[src/rtl/q_pkg.sv]
// q_pkg: shared types and constants for the packet bridge (command FSM states,
// default widths, word-ratio helpers, header field layout).
package q_pkg;

    typedef enum logic {
        IDLE = 1'b0,
        DATA = 1'b1
    } cmd_state_t;

    localparam int Q_PKT_MST_W = 128;
    localparam int Q_PKT_SLV_W = 64;

    // Header word carries the packet length in beats in its low byte.
    localparam int HDR_LEN_LSB = 0;
    localparam int HDR_LEN_W   = 8;

    function automatic int q_ratio(input int mst_w, input int slv_w);
        return mst_w / slv_w;
    endfunction

    // Index width for a counter over n slots; never narrower than one bit.
    function automatic int q_idx_w(input int n);
        return (n > 1) ? $clog2(n) : 1;
    endfunction

endpackage

[src/rtl/q_rsp_fifo.sv]
// q_rsp_fifo: synchronous FIFO of DEPTH wide beats with full/empty flags and a
// combinational head read. Pushes while full are ignored.
module q_rsp_fifo #(
    parameter int W     = 128,
    parameter int DEPTH = 8
) (
    input  logic         clk,
    input  logic         arst_n,
    input  logic         push,
    input  logic         pop,
    input  logic [W-1:0] wdata,
    output logic [W-1:0] head,
    output logic         full,
    output logic         empty
);

    localparam int AW = $clog2(DEPTH);

    logic [W-1:0] mem [DEPTH];
    logic [AW:0]  wr_ptr;
    logic [AW:0]  rd_ptr;
    logic         push_ok;
    logic         pop_ok;

    assign push_ok = push && !full;
    assign pop_ok  = pop && !empty;

    // Extra pointer bit distinguishes full from empty when the indices match.
    assign empty = (wr_ptr == rd_ptr);
    assign full  = (wr_ptr[AW] != rd_ptr[AW]) && (wr_ptr[AW-1:0] == rd_ptr[AW-1:0]);
    assign head  = mem[rd_ptr[AW-1:0]];

    always_ff @(posedge clk or negedge arst_n) begin
        if (!arst_n) begin
            wr_ptr <= '0;
            rd_ptr <= '0;
        end else begin
            if (push_ok) wr_ptr <= wr_ptr + 1'b1;
            if (pop_ok)  rd_ptr <= rd_ptr + 1'b1;
        end
    end

    always_ff @(posedge clk) begin
        if (push_ok) mem[wr_ptr[AW-1:0]] <= wdata;
    end

endmodule

[src/rtl/q_pkt_bridge.sv]
// q_pkt_bridge: packs narrow slave writes into framed wide master command packets and
// buffers master response beats for narrow slave reads. Option: Q_PKT_BRIDGE_STATS_EN.
module q_pkt_bridge
    import q_pkg::*;
#(
    parameter int MST_W     = Q_PKT_MST_W,
    parameter int SLV_W     = Q_PKT_SLV_W,
    parameter int DEPTH     = 8,
    parameter int MAX_BEATS = 4
) (
    input  logic             clk,
    input  logic             arst_n,
    input  logic             i_slv_cmd_vld,
    input  logic             i_slv_cmd_rnw,
    input  logic [SLV_W-1:0] i_slv_cmd_dat,
    output logic             o_slv_rsp_vld,
    output logic [SLV_W-1:0] o_slv_rsp_dat,
    output logic             o_mst_cmd_vld,
    output logic             o_mst_cmd_sop,
    output logic             o_mst_cmd_eop,
    output logic [MST_W-1:0] o_mst_cmd_dat,
    input  logic             i_mst_rsp_vld,
    input  logic             i_mst_rsp_sop,
    input  logic             i_mst_rsp_eop,
    input  logic [MST_W-1:0] i_mst_rsp_dat,
`ifdef Q_PKT_BRIDGE_STATS_EN
    output logic [15:0]      o_stat_drop_cnt,
`endif
    output logic             o_dbg_cmd_state
);

    // No path has backpressure: any strobe (slave cmd, master cmd, master rsp)
    // is consumed in the very cycle it is high, and response strobes follow one cycle later.

    localparam int                RATIO     = q_ratio(MST_W, SLV_W);
    localparam int                WIDX_W    = q_idx_w(RATIO);
    localparam logic [WIDX_W-1:0] WORD_LAST = WIDX_W'(RATIO - 1);
    localparam logic [7:0]        MAX_N     = 8'(MAX_BEATS);

    cmd_state_t           state, state_nxt;
    logic [7:0]           n_beats, n_nxt;
    logic [7:0]           beat_idx, beat_nxt;
    logic [WIDX_W-1:0]    word_idx, word_nxt;
    logic [WIDX_W-1:0]    rd_idx;
    logic [MST_W-1:0]     pack, beat_data;
    logic [HDR_LEN_W-1:0] hdr_len;
    logic                 cmd_wr, cmd_rd, beat_done;

    logic             fifo_push, fifo_pop, fifo_full, fifo_empty;
    logic [MST_W-1:0] fifo_head;
    logic             rsp_drop, drop_mode;
    logic             rsp_eop_unused;

    assign cmd_wr          = i_slv_cmd_vld && !i_slv_cmd_rnw;
    assign cmd_rd          = i_slv_cmd_vld &&  i_slv_cmd_rnw;
    assign hdr_len         = i_slv_cmd_dat[HDR_LEN_LSB +: HDR_LEN_W];
    assign o_dbg_cmd_state = (state == DATA);
    // Response framing is carried by sop alone; eop needs no action here.
    assign rsp_eop_unused  = i_mst_rsp_eop;

    always_comb begin
        state_nxt = state;
        n_nxt     = n_beats;
        beat_nxt  = beat_idx;
        word_nxt  = word_idx;
        beat_done = 1'b0;
        beat_data = pack;
        beat_data[word_idx*SLV_W +: SLV_W] = i_slv_cmd_dat;
        case (state)
            IDLE: begin
                if (cmd_wr && hdr_len != '0 && hdr_len <= MAX_N) begin
                    state_nxt = DATA;
                    n_nxt     = hdr_len;
                    beat_nxt  = '0;
                    word_nxt  = '0;
                end
            end
            DATA: begin
                if (cmd_wr) begin
                    if (word_idx == WORD_LAST) begin
                        beat_done = 1'b1;
                        word_nxt  = '0;
                        if (beat_idx == n_beats - 8'd1) begin
                            state_nxt = IDLE;
                            beat_nxt  = '0;
                        end else begin
                            beat_nxt = beat_idx + 8'd1;
                        end
                    end else begin
                        word_nxt = word_idx + 1'b1;
                    end
                end
            end
            default: state_nxt = IDLE;
        endcase
    end

    always_ff @(posedge clk or negedge arst_n) begin
        if (!arst_n) begin
            state    <= IDLE;
            n_beats  <= '0;
            beat_idx <= '0;
            word_idx <= '0;
            pack     <= '0;
        end else begin
            state    <= state_nxt;
            n_beats  <= n_nxt;
            beat_idx <= beat_nxt;
            word_idx <= word_nxt;
            if (state == DATA && cmd_wr) pack <= beat_data;
        end
    end

    always_ff @(posedge clk or negedge arst_n) begin
        if (!arst_n) begin
            o_mst_cmd_vld <= 1'b0;
            o_mst_cmd_sop <= 1'b0;
            o_mst_cmd_eop <= 1'b0;
            o_mst_cmd_dat <= '0;
        end else begin
            o_mst_cmd_vld <= beat_done;
            o_mst_cmd_sop <= beat_done && (beat_idx == 8'd0);
            o_mst_cmd_eop <= beat_done && (beat_idx == n_beats - 8'd1);
            o_mst_cmd_dat <= beat_done ? beat_data : '0;
        end
    end

    // Full is the registered flag, so a beat arriving while full drops even if
    // a pop happens in the same cycle.
    assign fifo_push = i_mst_rsp_vld && (!drop_mode || i_mst_rsp_sop) && !fifo_full;
    assign rsp_drop  = i_mst_rsp_vld && !fifo_push;
    assign fifo_pop  = cmd_rd && !fifo_empty && (rd_idx == WORD_LAST);

    q_rsp_fifo #(
        .W     (MST_W),
        .DEPTH (DEPTH)
    ) u_rsp_fifo (
        .clk   (clk),
        .arst_n(arst_n),
        .push  (fifo_push),
        .pop   (fifo_pop),
        .wdata (i_mst_rsp_dat),
        .head  (fifo_head),
        .full  (fifo_full),
        .empty (fifo_empty)
    );

    always_ff @(posedge clk or negedge arst_n) begin
        if (!arst_n) begin
            drop_mode     <= 1'b0;
            rd_idx        <= '0;
            o_slv_rsp_vld <= 1'b0;
            o_slv_rsp_dat <= '0;
        end else begin
            if (i_mst_rsp_vld) drop_mode <= rsp_drop;
            o_slv_rsp_vld <= cmd_rd;
            o_slv_rsp_dat <= (cmd_rd && !fifo_empty) ? fifo_head[rd_idx*SLV_W +: SLV_W] : '0;
            if (cmd_rd && !fifo_empty) begin
                rd_idx <= (rd_idx == WORD_LAST) ? '0 : rd_idx + 1'b1;
            end
        end
    end

`ifdef Q_PKT_BRIDGE_STATS_EN
    always_ff @(posedge clk or negedge arst_n) begin
        if (!arst_n) begin
            o_stat_drop_cnt <= '0;
        end else if (rsp_drop && o_stat_drop_cnt != 16'hFFFF) begin
            o_stat_drop_cnt <= o_stat_drop_cnt + 16'd1;
        end
    end
`endif

endmodule

[config.mk]
export PLATFORM = ihp-sg13g2
export DESIGN_NAME = q_pkt_bridge
export DESIGN_NICKNAME = d
export VERILOG_FILES = /design/src/rtl/q_pkg.sv /design/src/rtl/q_rsp_fifo.sv /design/src/rtl/q_pkt_bridge.sv
export SDC_FILE = /design/constraint.sdc
export NUM_CORES = 1
export LEC_CHECK = 0
export BUFFER_PORTS_ARGS = -buffer_cell sg13g2_buf_2
export CORE_MARGIN = 20
export CORE_UTILIZATION = 55
export DETAILED_ROUTE_END_ITERATION = 8
export GPL_TIMING_DRIVEN = 0
export MAX_ROUTING_LAYER = Metal4
export PLACE_DENSITY = 0.84
export REMOVE_ABC_BUFFERS = 1
export SLEW_MARGIN = 20
export SYNTH_ARGS = -nofsm -noshare
export SYNTH_HDL_FRONTEND = slang
export SYNTH_SLANG_ARGS = --single-unit
[constraint.sdc]
create_clock -name clk -period 1.9 [get_ports clk]
set_input_delay 0.285 -clock clk [delete_from_list [all_inputs] [get_ports clk]]
set_output_delay 0.285 -clock clk [all_outputs]
set_load 0.02 [all_outputs]
==> impl.org, run 1 <==
** Synthesis
- Mapped Avg Cell Area :: 30.5 µm²
- Synthesis handed over a netlist of 3,432 instances.
- Number of flip-flops and latches in the synthesized netlist :: 1,312
- Top post-synthesis cells by area :: dfrbpq_1 61%, mux2_1 19%, mux4_1 12%
- Yosys warning count :: 1
- In this run, distinct cell masters in the synthesized netlist total 37.
- dfrbpq_1 takes more of the synthesized area than any other cell.
- After synthesis, the largest area contributor takes up 61.4% of total cell area.
- The cell area that synthesis handed to floorplanning was 0.105 mm².
- Summing the sequential cell areas from Yosys gives 61.4% of the chip area.

** Die
- Die outline width :: 476 µm
- Tap cells :: 0
- Number of cell rows :: 114
- The die covers 0.227 mm².
- The initial utilization of the core area, before any placement, comes to 55.8%.
- The die is 476 µm tall.
- Boundary Pins :: 396
- The core region is 0.188 mm².

** STA
- Max_slew headroom :: 76.4%
- Setup repair after global routing could not meet its margin everywhere.
- Slew at the pin closest to its max-slew limit :: 592 ps
- Final hold analysis gives a worst-case slack of 109 ps.
- The hold violation count in the final report came to 0.
- The max-slew violation total from the final report came to 0.
- Setup WS post-layout :: 54.5 ps
- The routed design could run at a clock period as short as 1850 ps.
- For the final database, setup skew stands at 17.5 ps.
- Crit share post-route :: 97.1%
- Max frequency :: 542 MHz
- Final setup viols :: 0
- The max-fanout violation count is 1.

** Place
- Routability-driven placement finished with a final weighted congestion of 0.766.
- Input/output buffers :: 394
- Prior to clock tree synthesis, the placed netlist has a worst setup slack of -1890 ps.
- Half-perimeter wire length after placement :: 146,000 µm

** Critical path
- Required time of the critical path :: 2200 ps
- In this run the register-to-register setup slack is 50 ps.
- Cell repeated most along the worst path :: buf_8
- Startpoint of the worst-slack reg-to-reg timing path :: u_rsp_fifo.rd_ptr[1]$_DFFE_PN0P_
- Slowest cell on the critical path :: dfrbpq_2
- Element type at the critical path start :: flop
- Reg-to-Reg End :: u_rsp_fifo.mem[2][97]$_DFFE_PP_
- Maximum single-stage delay on the critical path :: 190 ps
- The signal on the critical path passes through buf_8, buf_16, xor2_1, nor4_2, nor2_2, buf_8, nand2b_2, nor2_2, buf_8, buf_8, buf_4, buf_4, mux2_1.
- Along the worst path, the maximum fanout reaches 8.
- Type of destination of the critical path :: flop
- The critical path in this run is classified as flop to flop.
- The number of cells on the worst reg-to-reg path is 13.
- Data on the critical path arrives at its endpoint at 2140 ps.

** Layout
- In the final layout, the share of cells above drive strength 1 is 16.9%.
- # fillers :: 7,241
- Cells fill 67.9% of the core in the end.
- The final layout contains 5,376 nets.
- Highest-count cells in the layout ignoring fill and taps :: 1,308 x dfrbpq_1, 1,092 x mux2_1, 1,024 x tiehi
- Leaving out fill and tap cells, the most frequent cell in the layout is dfrbpq_1.
- From synthesis to final layout, the design area changed by 21.7%.

** Hold path
- The tightest min-delay check is of the input pin to flop type.
- Counting instances, the worst hold path has a depth of 2.
- The worst hold path terminates at u_rsp_fifo.mem[5][119]$_DFFE_PP_.
- Startpoint of the most critical hold path :: i_mst_rsp_dat[119]

** Pwr
- Summed over all cells, the static leakage comes to 4980 nW.
- Power spread over the standard cell area amounts to 870 mW/mm².
- Total power consumption of the routed design :: 111 mW
- Worst vdd rail ir drop :: 16.9 mV

** Routing
- The pre-antenna-repair detailed-routing pass consisted of 5 iterations.
- After detailed routing, the average wire length per cell comes to 40.8 µm.
- Total length of routed Metal3 wires :: 94,000 µm
- Wire length on Metal2 :: 113,000 µm
- Metal4 wire length :: 4660 µm
- Via density per instance :: 6.28
- Overall via count from detail_route :: 32,514
- Wire length reported by the detailed router :: 211,000 µm
- Count of routing violations after the opening detailed-route iteration :: 1,749
- For this run, design rule violations remaining after detail routing come to 0.
- Post-detailed-route count of antenna-violating nets :: 0

** GRT
- First-pass GRT wire length :: 306,000 µm
- Via count of the first global-routing pass :: 35,510
- GRT Residual Overflow :: 0
- Global routing used 16.2% of the available tracks across all layers.
- The number of antenna violations at the first check in global routing is 2.
- Largest net degree at the start of global routing :: 17

** Run status
- Run status :: finished with violations
- The checks that failed: fanout limit.

** Clocking
- H-Tree Depth :: 5
- Clock net sink count :: 1,312
- Clock Latency Late Sink :: 430 ps
- The cell sitting at the root of the clock tree is a buf_16.
- CTS clock-pin slew for the worst setup and hold paths :: 20 ps
- TritonCTS built the clock tree.
- CTS Buffer Depth :: 4
- Number of buffers added by the clock tree synthesis step :: 213

** Job
- Max Cap Viol :: 0
repair_timing:
item                        CTS  global route
hold buffers                 70             0
hold endpoints to repair    115             0
setup buffers                41             9
setup endpoints to repair  1097           838
pin swaps                    12             5
resized for setup           434           121
per-layer routing:
layer,global-route usage [%],up-vias,share of wire [%]
Metal1,-,16327,-
Metal2,28.4,15633,53
Metal3,18.9,554,44
Metal4,0.497,0,2.2
Metal5,-,-,0
cells by family (layout without fill, tap and decap cells):
kind of cell	after synthesis	count (layout)	synth area share, %
DFF	1312	1312	61.4
AOI/OAI and AO/OA	17	17	0.173
xor gates and xnor gates	25	25	0.346
and+or+nand+nor	273	273	2.44
muxes	1412	1412	30.6
other	1	1026	0.00693
buffers and inverters	392	1116	5.13
stage by stage:
step                      setup TNS, ps  cells  instance area [µm²]
after floorplan                       -   4076               107000
final                                 0   5181               128000
after global routing               -774   5181               128000
after detailed placement       -1433580   4855               113000
after global placement                -   4470               110000
after CTS                         -77.2   5176               127000
flip-flops by register name, summed over array words and instances, names as in the netlist:
| name | flops |
|---|---|
| o_slv_rsp_dat | 64 |
| pack | 64 |
| rd_idx | 1 |
| u_rsp_fifo.rd_ptr | 4 |
| u_rsp_fifo.mem | 1024 |
| n_beats | 8 |
| o_mst_cmd_vld | 1 |
| drop_mode | 1 |
| u_rsp_fifo.wr_ptr | 4 |
| o_mst_cmd_eop | 1 |
| beat_idx | 8 |
| o_slv_rsp_vld | 1 |
| word_idx | 1 |
| o_mst_cmd_dat | 128 |
| o_mst_cmd_sop | 1 |
| o_dbg_cmd_state | 1 |
power by group:
group          total (mW)  switching (mW)  internal, mW
registers            58.2            4.28          54.0
logic                27.6            9.74          17.9
clock network        25.0            8.43          16.6
worst max path at each step:
stage                                                 from                               end  slack, ps  cells after the start
after floorplan           u_rsp_fifo.rd_ptr[0]$_DFFE_PN0P_    u_rsp_fifo.mem[1][0]$_DFFE_PP_     -12600                      5
after global placement    u_rsp_fifo.rd_ptr[0]$_DFFE_PN0P_  u_rsp_fifo.mem[1][101]$_DFFE_PP_     -20810                      5
after detailed placement  u_rsp_fifo.rd_ptr[2]$_DFFE_PN0P_   u_rsp_fifo.mem[4][82]$_DFFE_PP_      -1890                     13
after CTS                 u_rsp_fifo.rd_ptr[0]$_DFFE_PN0P_             drop_mode$_DFFE_PN0P_        -70                     23
after global routing      u_rsp_fifo.rd_ptr[2]$_DFFE_PN0P_   u_rsp_fifo.mem[7][60]$_DFFE_PP_        -40                     13
final                     u_rsp_fifo.rd_ptr[1]$_DFFE_PN0P_   u_rsp_fifo.mem[2][97]$_DFFE_PP_         50                     13
synth_stat cells (all sizes together):
library cell  number
or3                1
a22oi              1
and3               4
a21o               4
nand2b             3
tiehi              1
nand4              3
mux4             320
or4                2
a21oi              4
mux2            1092
nor4              10
nor2b             69
nor2              18
xor2               6
buf              379
or2                1
a221oi             2
nand3              5
o21ai              6
dfrbpq          1312
and2             136
nand2              7
inv               13
nor3              13
xnor2             19
nand3b             1
critical path: cells and delay by family, from the launching register on:
kind                   cells  cell delay, ps
XOR/XNOR                   1             150
buffers and inverters      7             780
multiplexers               1             180
flip-flops                 1             190
AND/OR/NAND/NOR            4             400
area by class of cell:
cell class	count	area [µm²]	share of cell area, %
diodes	2	10.9	0.00854
multi-input cells	1727	35100	27.5
repair buffers	886	10800	8.44
inverters	13	70.8	0.0555
flip-flops and latches	1312	64300	50.4
tie cells	1024	7430	5.83
clock buffers	217	9840	7.72
Power figures use the tool's default switching activity.
==> inputs of run 2 (changes only) <==
GPL_TIMING_DRIVEN = unset   (was 0)
PLACE_DENSITY = 0.79   (was 0.84)
clock period = 1.87 ns   (was 1.9 ns; I/O delays follow)
==> impl.org, run 2 (synthesis gave the netlist of run 1 again) <==
** Layout
- Area growth syn-to-layout :: 20.2%
- Most common cell after layout, fill and taps aside :: dfrbpq_1
- Antenna cells :: 0
- Final core utilization :: 67.0%
- Highest-count cells in the layout ignoring fill and taps :: 1,311 x dfrbpq_1, 1,092 x mux2_1, 1,024 x tiehi
- The post-route netlist has 15.7% of its cells at a drive strength greater than 1.
- The register with the most flip-flops in the layout has 1,024 of them.
- The layout has 7,471 filler cells.
- Final net count :: 5,394

** GRT
- The number of antenna violations at the first check in global routing is 0.
- The via count of the first global-routing pass is 34,880.
- The total overflow left after global routing is 0.
- Entering global routing, the biggest net connects 17 pins.
- Global routing used 14.2% of the available tracks across all layers.
- The first global-routing pass estimated 276,000 µm of wire.

** Hold path
- In this run the worst hold path is classified as input pin to flop.
- The startpoint identified for the worst hold timing path is i_slv_cmd_rnw.

** Clocking
- TritonCTS built the clock tree.
- In this run the clock root is driven by a buf_16.
- CTS Buffer Depth :: 4
- Clock net sink count :: 1,312
- The H-tree was split into 5 levels.
- After clock tree synthesis, the clock-pin slew on the worst setup and hold paths is 20 ps.
- In this run, CTS created clock tree buffers numbering 213.
- Clock Latency Late Sink :: 420 ps

** Place
- Input/output buffers :: 394
- Routability-driven placement finished with a final weighted congestion of 0.769.
- Half-perimeter wire length after placement :: 132,000 µm

** STA
- The worst path in the final design needs a cycle of 1730 ps, including I/O delays and setup.
- Max-slew violations :: 0
- Clock skew after layout :: 10.9 ps
- Max-fanout violation count :: 1
- The hold violation count in the final report is 0.
- Max_slew headroom :: 78.4%
- Crit share post-route :: 92.7%
- Based on the critical path, the design can be clocked at up to 577 MHz.
- Fin Hold WS :: 86.8 ps
- Setup repair after global routing left no endpoint under its margin.
- At the pin with the least slew margin, the transition time is 542 ps.
- Final setup viols :: 0

** Critical path
- STA classifies the critical path endpoint as a flop.
- In this run the critical register-to-register path is launched from u_rsp_fifo.rd_ptr[2]$_DFFE_PN0P_.
- Crit Path Category :: flop to flop
- In this run the worst path has a maximum fanout of 8.
- Startpoint of the worst setup timing path :: u_rsp_fifo.rd_ptr[2]$_DFFE_PN0P_
- Worst endpoint data arrival time :: 2030 ps
- Required time of the critical path :: 2160 ps
- Element type at the critical path start :: flop

** Pwr
- In this run the power density over the cells is 879 mW/mm².
- Portion of total power attributed to combinational logic :: 23.8%
- Proportion of power drawn by the clock network :: 22.8%
- Switching part of the total power :: 19.5%
- The internal portion of the total power is 89.0 mW.
- Switch Pwr :: 21.6 mW
- Leakage power :: 5000 nW
- Portion of total power attributed to sequential cells :: 53.4%
- IR analysis of the VDD net gives a maximum drop of 23.5 mV.
- Total power consumption of the routed design :: 111 mW

** Routing
- The detail route stage leaves a number of antenna-violating nets equal to 0.
- Average routed wire per standard cell :: 35.5 µm
- For this run, the detailed router's first-pass iteration total came to 5.
- The final layout contains routed wiring with a total length of 185,000 µm.
- The detailed router placed 31,043 vias in this run.
- The first routing iteration left 1,228 violations.
- After detailed routing, the number of vias per cell comes to 5.97.
- After detailed routing, the number of remaining DRC violations is 0.

** Die
- Measured along the x axis, the die boundary spans 476 µm.
- Number of cell rows :: 114
- Tap cells :: 0
- Die outline area :: 0.227 mm²
- Floorplan die height :: 476 µm
- Area of the placeable core :: 0.188 mm²
- In this run the count of I/O pins placed on the die edge is 396.
- Starting utilization of the core area :: 55.8%

** Run status
- The final reports fail on fanout limit.
- Run status :: finished with violations

** Job
- Max Cap Viol :: 0
==> run 2: cell count changes in the layout (fill, tap and decap cells not counted), sizes merged <==
cell,change
buf,+23
antennanp,-2
dlygate4sd3,-5
==> run 2: final cells by class <==
cell class | count | area (µm²) | area share [%]
tie cells | 1024 | 7430 | 5.90
repair buffers | 904 | 9170 | 7.28
multi-input cells | 1727 | 35100 | 27.9
flip-flops and latches | 1312 | 64300 | 51.1
inverters | 13 | 70.8 | 0.0562
clock buffers | 217 | 9840 | 7.82
==> run 2: critical path: stages, from the launching register on <==
cell      delay (ps)
dfrbpq_2         260
xor2_1           170
nor4_2            80
nor2_2           140
nand2b_2         130
nor3_2           150
buf_4            180
buf_8            110
buf_2            170
mux2_1           200
==> run 2: per-stage QoR <==
step | std cells | setup TNS [ps] | worst slack [ps] | cell area [µm²]
floorplan | 4076 | - | -12630 | 107000
detailed placement | 4915 | -8070 | -449 | 115000
CTS | 5196 | 0 | 69.6 | 126000
global route | 5197 | 0 | 10.8 | 126000
finish | 5197 | 0 | 137 | 126000
global placement | 4913 | -938 | -45.3 | 115000
==> run 2: repair_timing <==
action / CTS / global route
hold endpoints to repair: 102 / 0
setup endpoints to repair: 56 / 21
pin swaps: 0 / 1
hold buffers: 65 / 0
setup buffers: 0 / 1
gates resized for setup: 3 / 1
==> run 2: power by group through the flow <==
stage,clock network [mW],logic (mW),registers (mW)
4_1_cts,25.3,26.5,59.1
3_5_place_dp,0,26.1,59.4
6_report,25.2,26.3,59.1
2_1_floorplan,0,21.4,58.4
3_3_place_gp,0,25.7,59.0
5_1_grt,26.3,28.1,60.0
==> run 2: path summary, 6_finish.rpt <==
kind,slack (ps),cells past startpoint,endpoint
setup / recovery,140,9,u_rsp_fifo.mem[4][20]$_DFFE_PP_
hold / removal,90,3,o_slv_rsp_vld$_DFF_PN0_
setup reg to reg,140,9,u_rsp_fifo.mem[4][20]$_DFFE_PP_
hold reg to reg,260,1,o_mst_cmd_dat[38]$_DFF_PN0_
max in group asynchronous,1020,4,o_mst_cmd_dat[69]$_DFF_PN0_
min in group asynchronous,400,2,o_slv_rsp_dat[6]$_DFF_PN0_
==> run 2: layer usage <==
layer / vias to the layer above / GRT usage (%) / routed length, µm
Metal5: - / - / 0
Metal4: 0 / 0.120 / 1670
Metal3: 262 / 17.3 / 84700
Metal2: 14423 / 24.5 / 98300
Metal1: 16358 / - / -
==> inputs of run 3 (changes only) <==
SETUP_SLACK_MARGIN = 0.4   (was unset)
==> impl.org, run 3 (synthesis gave the netlist of run 1 again) <==
** Critical path
- Worst endpoint data arrival time :: 1870 ps
- Maximum single-stage delay on the critical path :: 200 ps
- The worst setup path is captured at a flop.
- Worst Reg2Reg Path Length in Cells :: 13
- Setup slack of the most critical reg-to-reg path :: 300 ps
- STA classifies the critical path startpoint as a flop.
- Crit Path Category :: flop to flop
- Critical path peak fanout :: 8
- In this design, the largest share of critical-path delay is due to buffers and inverters.
- Reg-to-Reg End :: u_rsp_fifo.mem[3][95]$_DFFE_PP_
- Together, buffers and inverters on the worst path number 7.
- At the worst endpoint, the required time is 2170 ps.
- The signal on the critical path passes through xor2_1, nor4_2, nor2_2, nand2_2, buf_1, buf_2, nor2_2, buf_8, buf_16, buf_16, buf_16, buf_1, mux2_1.
- In this run the critical register-to-register path is launched from u_rsp_fifo.rd_ptr[2]$_DFFE_PN0P_.
- The slowest stage of the critical path is the dfrbpq_2 cell.
- Among the stages of the critical path, the cell type that occurs most often is buf_16.

** Die
- Number of cell rows :: 114
- Floorplan die height :: 476 µm
- Die outline area :: 0.227 mm²
- Boundary Pins :: 396
- For this configuration, the core starts out at a cell density of 55.8%.
- Tap cells :: 0
- Area of the placeable core :: 0.188 mm²
- From left edge to right edge, the die measures 476 µm.

** GRT
- Routing usage on Metal4 :: 0.162%
- The first global-routing pass estimated 281,000 µm of wire.
- Via count of the first global-routing pass :: 35,239
- After global routing the overflow that remains totals 0.
- Entering global routing, the biggest net connects 17 pins.
- Global routing consumed, over all layers together, 14.5% of the routing resources.
- Metal3 capacity usage during global routing :: 17.3%
- Global routing used 25.2% of the available Metal2 tracks.
- The number of antenna violations at the first check in global routing came to 0.
- Peak-usage layer in the global routing report :: Metal2

** Routing
- The final layout contains routed wiring with a total length of 199,000 µm.
- In the routed design, unresolved DRC markers number 0.
- In this run the remaining antenna-violating nets after routing total 0.
- Overall via count from detail_route :: 32,738
- Initial DRT Pass Iterations :: 5
- Via density per instance :: 6.08
- Count of routing violations after the opening detailed-route iteration :: 1,429
- After detailed routing, the average wire length per cell comes to 36.9 µm.

** Clocking
- The clock reaches the later pin of the worst-skew pair after 420 ps.
- TritonCTS clock tree :: done
- Clock-pin slew was measured on the worst setup and hold paths at 20 ps.
- H-Tree Depth :: 5
- The clock net in this run drives a total of 1,312 sinks.
- Clock tree synthesis inserted a total of 213 buffers.
- Counting along the longest clock path gives a buffer depth of 4.
- Root buf cell :: buf_16

** STA
- Final setup viols :: 0
- Max-fanout violation count :: 1
- Static timing analysis puts the maximum clock frequency at 637 MHz.
- Max-slew violations :: 0
- Unrepaired setup endpoints after global routing :: yes
- Hold is met by 85.9 ps.
- At the pin with the least slew margin, the transition time is 380 ps.
- Setup WS post-layout :: 301 ps
- Clock skew after layout :: 12.0 ps
- The hold violation count in the final report came to 0.
- The worst path in the final design needs a cycle of 1570 ps, including I/O delays and setup.
- Crit share post-route :: 83.9%
- In this run the tightest slew margin relative to its limit is 84.9%.

** Place
- Routability-driven placement finished with a final weighted congestion of 0.769.
- Placed standard-cell area :: 0.115 mm²
- The wire-length estimate of the detail-placed layout is 132,000 µm.
- Port buffering added 394 buffers.
- At the placement stage, the worst setup path has a slack of -449 ps.

** Pwr
- Summed over all cells, the static leakage comes to 4760 nW.
- Power spread over the standard cell area amounts to 849 mW/mm².
- Worst vdd rail ir drop :: 18.3 mV
- Power comes to 115 mW.

** Hold path
- For hold timing, the worst endpoint is o_slv_rsp_vld$_DFF_PN0_.
- Hold Path Class :: input pin to flop
- Cell depth of the worst min-delay path :: 3
- Startpoint of the most critical hold path :: i_slv_cmd_rnw

** Layout
- Final core utilization :: 72.2%
- The finished cells cover 0.136 mm².
- Antenna cells :: 0
- The register with the most flip-flops in the layout has 1,024 of them.
- # fillers :: 6,508
- Most common cell after layout, fill and taps aside :: dfrbpq_1
- The final layout contains 5,585 nets.
- Highest-count cells in the layout ignoring fill and taps :: 1,304 x dfrbpq_1, 1,092 x mux2_1, 1,024 x tiehi
- Sequential cell area in the final layout :: 0.0643 mm²
- Relative to the synthesized area, the layout overhead comes to 29.4%.
- Area of combinational cells with multiple inputs :: 0.0351 mm²
- The post-route netlist has 19.6% of its cells at a drive strength greater than 1.

** Run status
- The final reports fail on fanout limit.
- Run status :: finished with violations

** Job
- Max Cap Viol :: 0
[run 3: cell types whose count changed in the layout (fill, tap and decap cells not counted), moves of 7 or more]
cell,before,now
buf_16,218,414
buf_8,51,98
dfrbpq_2,1,8
buf_1,254,215
dfrbpq_1,1311,1304
buf_4,33,48
buf_2,500,472
[run 3: power breakdown]
group          switching, mW  internal, mW
Clock                   8.43          16.9
Combinational           9.99          20.5
Sequential              4.47          54.8
Total                   22.9          92.2
[run 3: timing repair]
action	4_1_cts	5_1_grt
endpoints found under the setup margin	1073	997
hold buffers	65	0
endpoints found under the hold margin	102	0
resized for setup	317	471
setup buffers	66	125
pin swaps	11	15
[run 3: worst max-delay path by stage]
stage / startpoint / end / slack [ps] / cells after the start
4_1_cts: u_rsp_fifo.rd_ptr[0]$_DFFE_PN0P_ / o_slv_rsp_dat[10]$_DFF_PN0_ / 240 / 6
3_3_place_gp: u_rsp_fifo.rd_ptr[2]$_DFFE_PN0P_ / u_rsp_fifo.mem[1][35]$_DFFE_PP_ / -50 / 8
6_report: u_rsp_fifo.rd_ptr[2]$_DFFE_PN0P_ / u_rsp_fifo.mem[3][95]$_DFFE_PP_ / 300 / 13
3_5_place_dp: u_rsp_fifo.rd_ptr[2]$_DFFE_PN0P_ / u_rsp_fifo.mem[3][8]$_DFFE_PP_ / -450 / 11
2_1_floorplan: u_rsp_fifo.rd_ptr[0]$_DFFE_PN0P_ / u_rsp_fifo.mem[1][0]$_DFFE_PP_ / -12630 / 5
5_1_grt: u_rsp_fifo.rd_ptr[0]$_DFFE_PN0P_ / o_slv_rsp_dat[31]$_DFF_PN0_ / 180 / 8
[run 3: final cells by class]
| type | count | area share, % |
|---|---|---|
| sequential | 1312 | 47.4 |
| multi-input combinational | 1727 | 25.9 |
| timing repair buffer | 1095 | 13.9 |
| clock buffer | 217 | 7.26 |
| tie | 1024 | 5.48 |
| inverter | 13 | 0.0522 |
[run 3: metrics by stage]
| stage | TNS (ps) | cells |
|---|---|---|
| 2_1_floorplan | - | 4076 |
| 3_3_place_gp | -938 | 4913 |
| 3_5_place_dp | -8070 | 4915 |
| 4_1_cts | 0 | 5263 |
| 5_1_grt | 0 | 5388 |
| 6_report | 0 | 5388 |
[run 3: per-layer routing]
metal	up-vias	routed length, µm
Metal1	16784	-
Metal2	15490	108000
Metal3	464	87000
Metal4	0	3600
Metal5	-	0
[run 3: worst register-to-register path, stage delays in order (launching register included)]
cell and delay (ps):
dfrbpq_2 200, xor2_1 150, nor4_2 80, nor2_2 120
nand2_2 90, buf_1 80, buf_2 70, nor2_2 80
buf_8 110, buf_16 70, buf_16 80, buf_16 80
buf_1 80, mux2_1 160
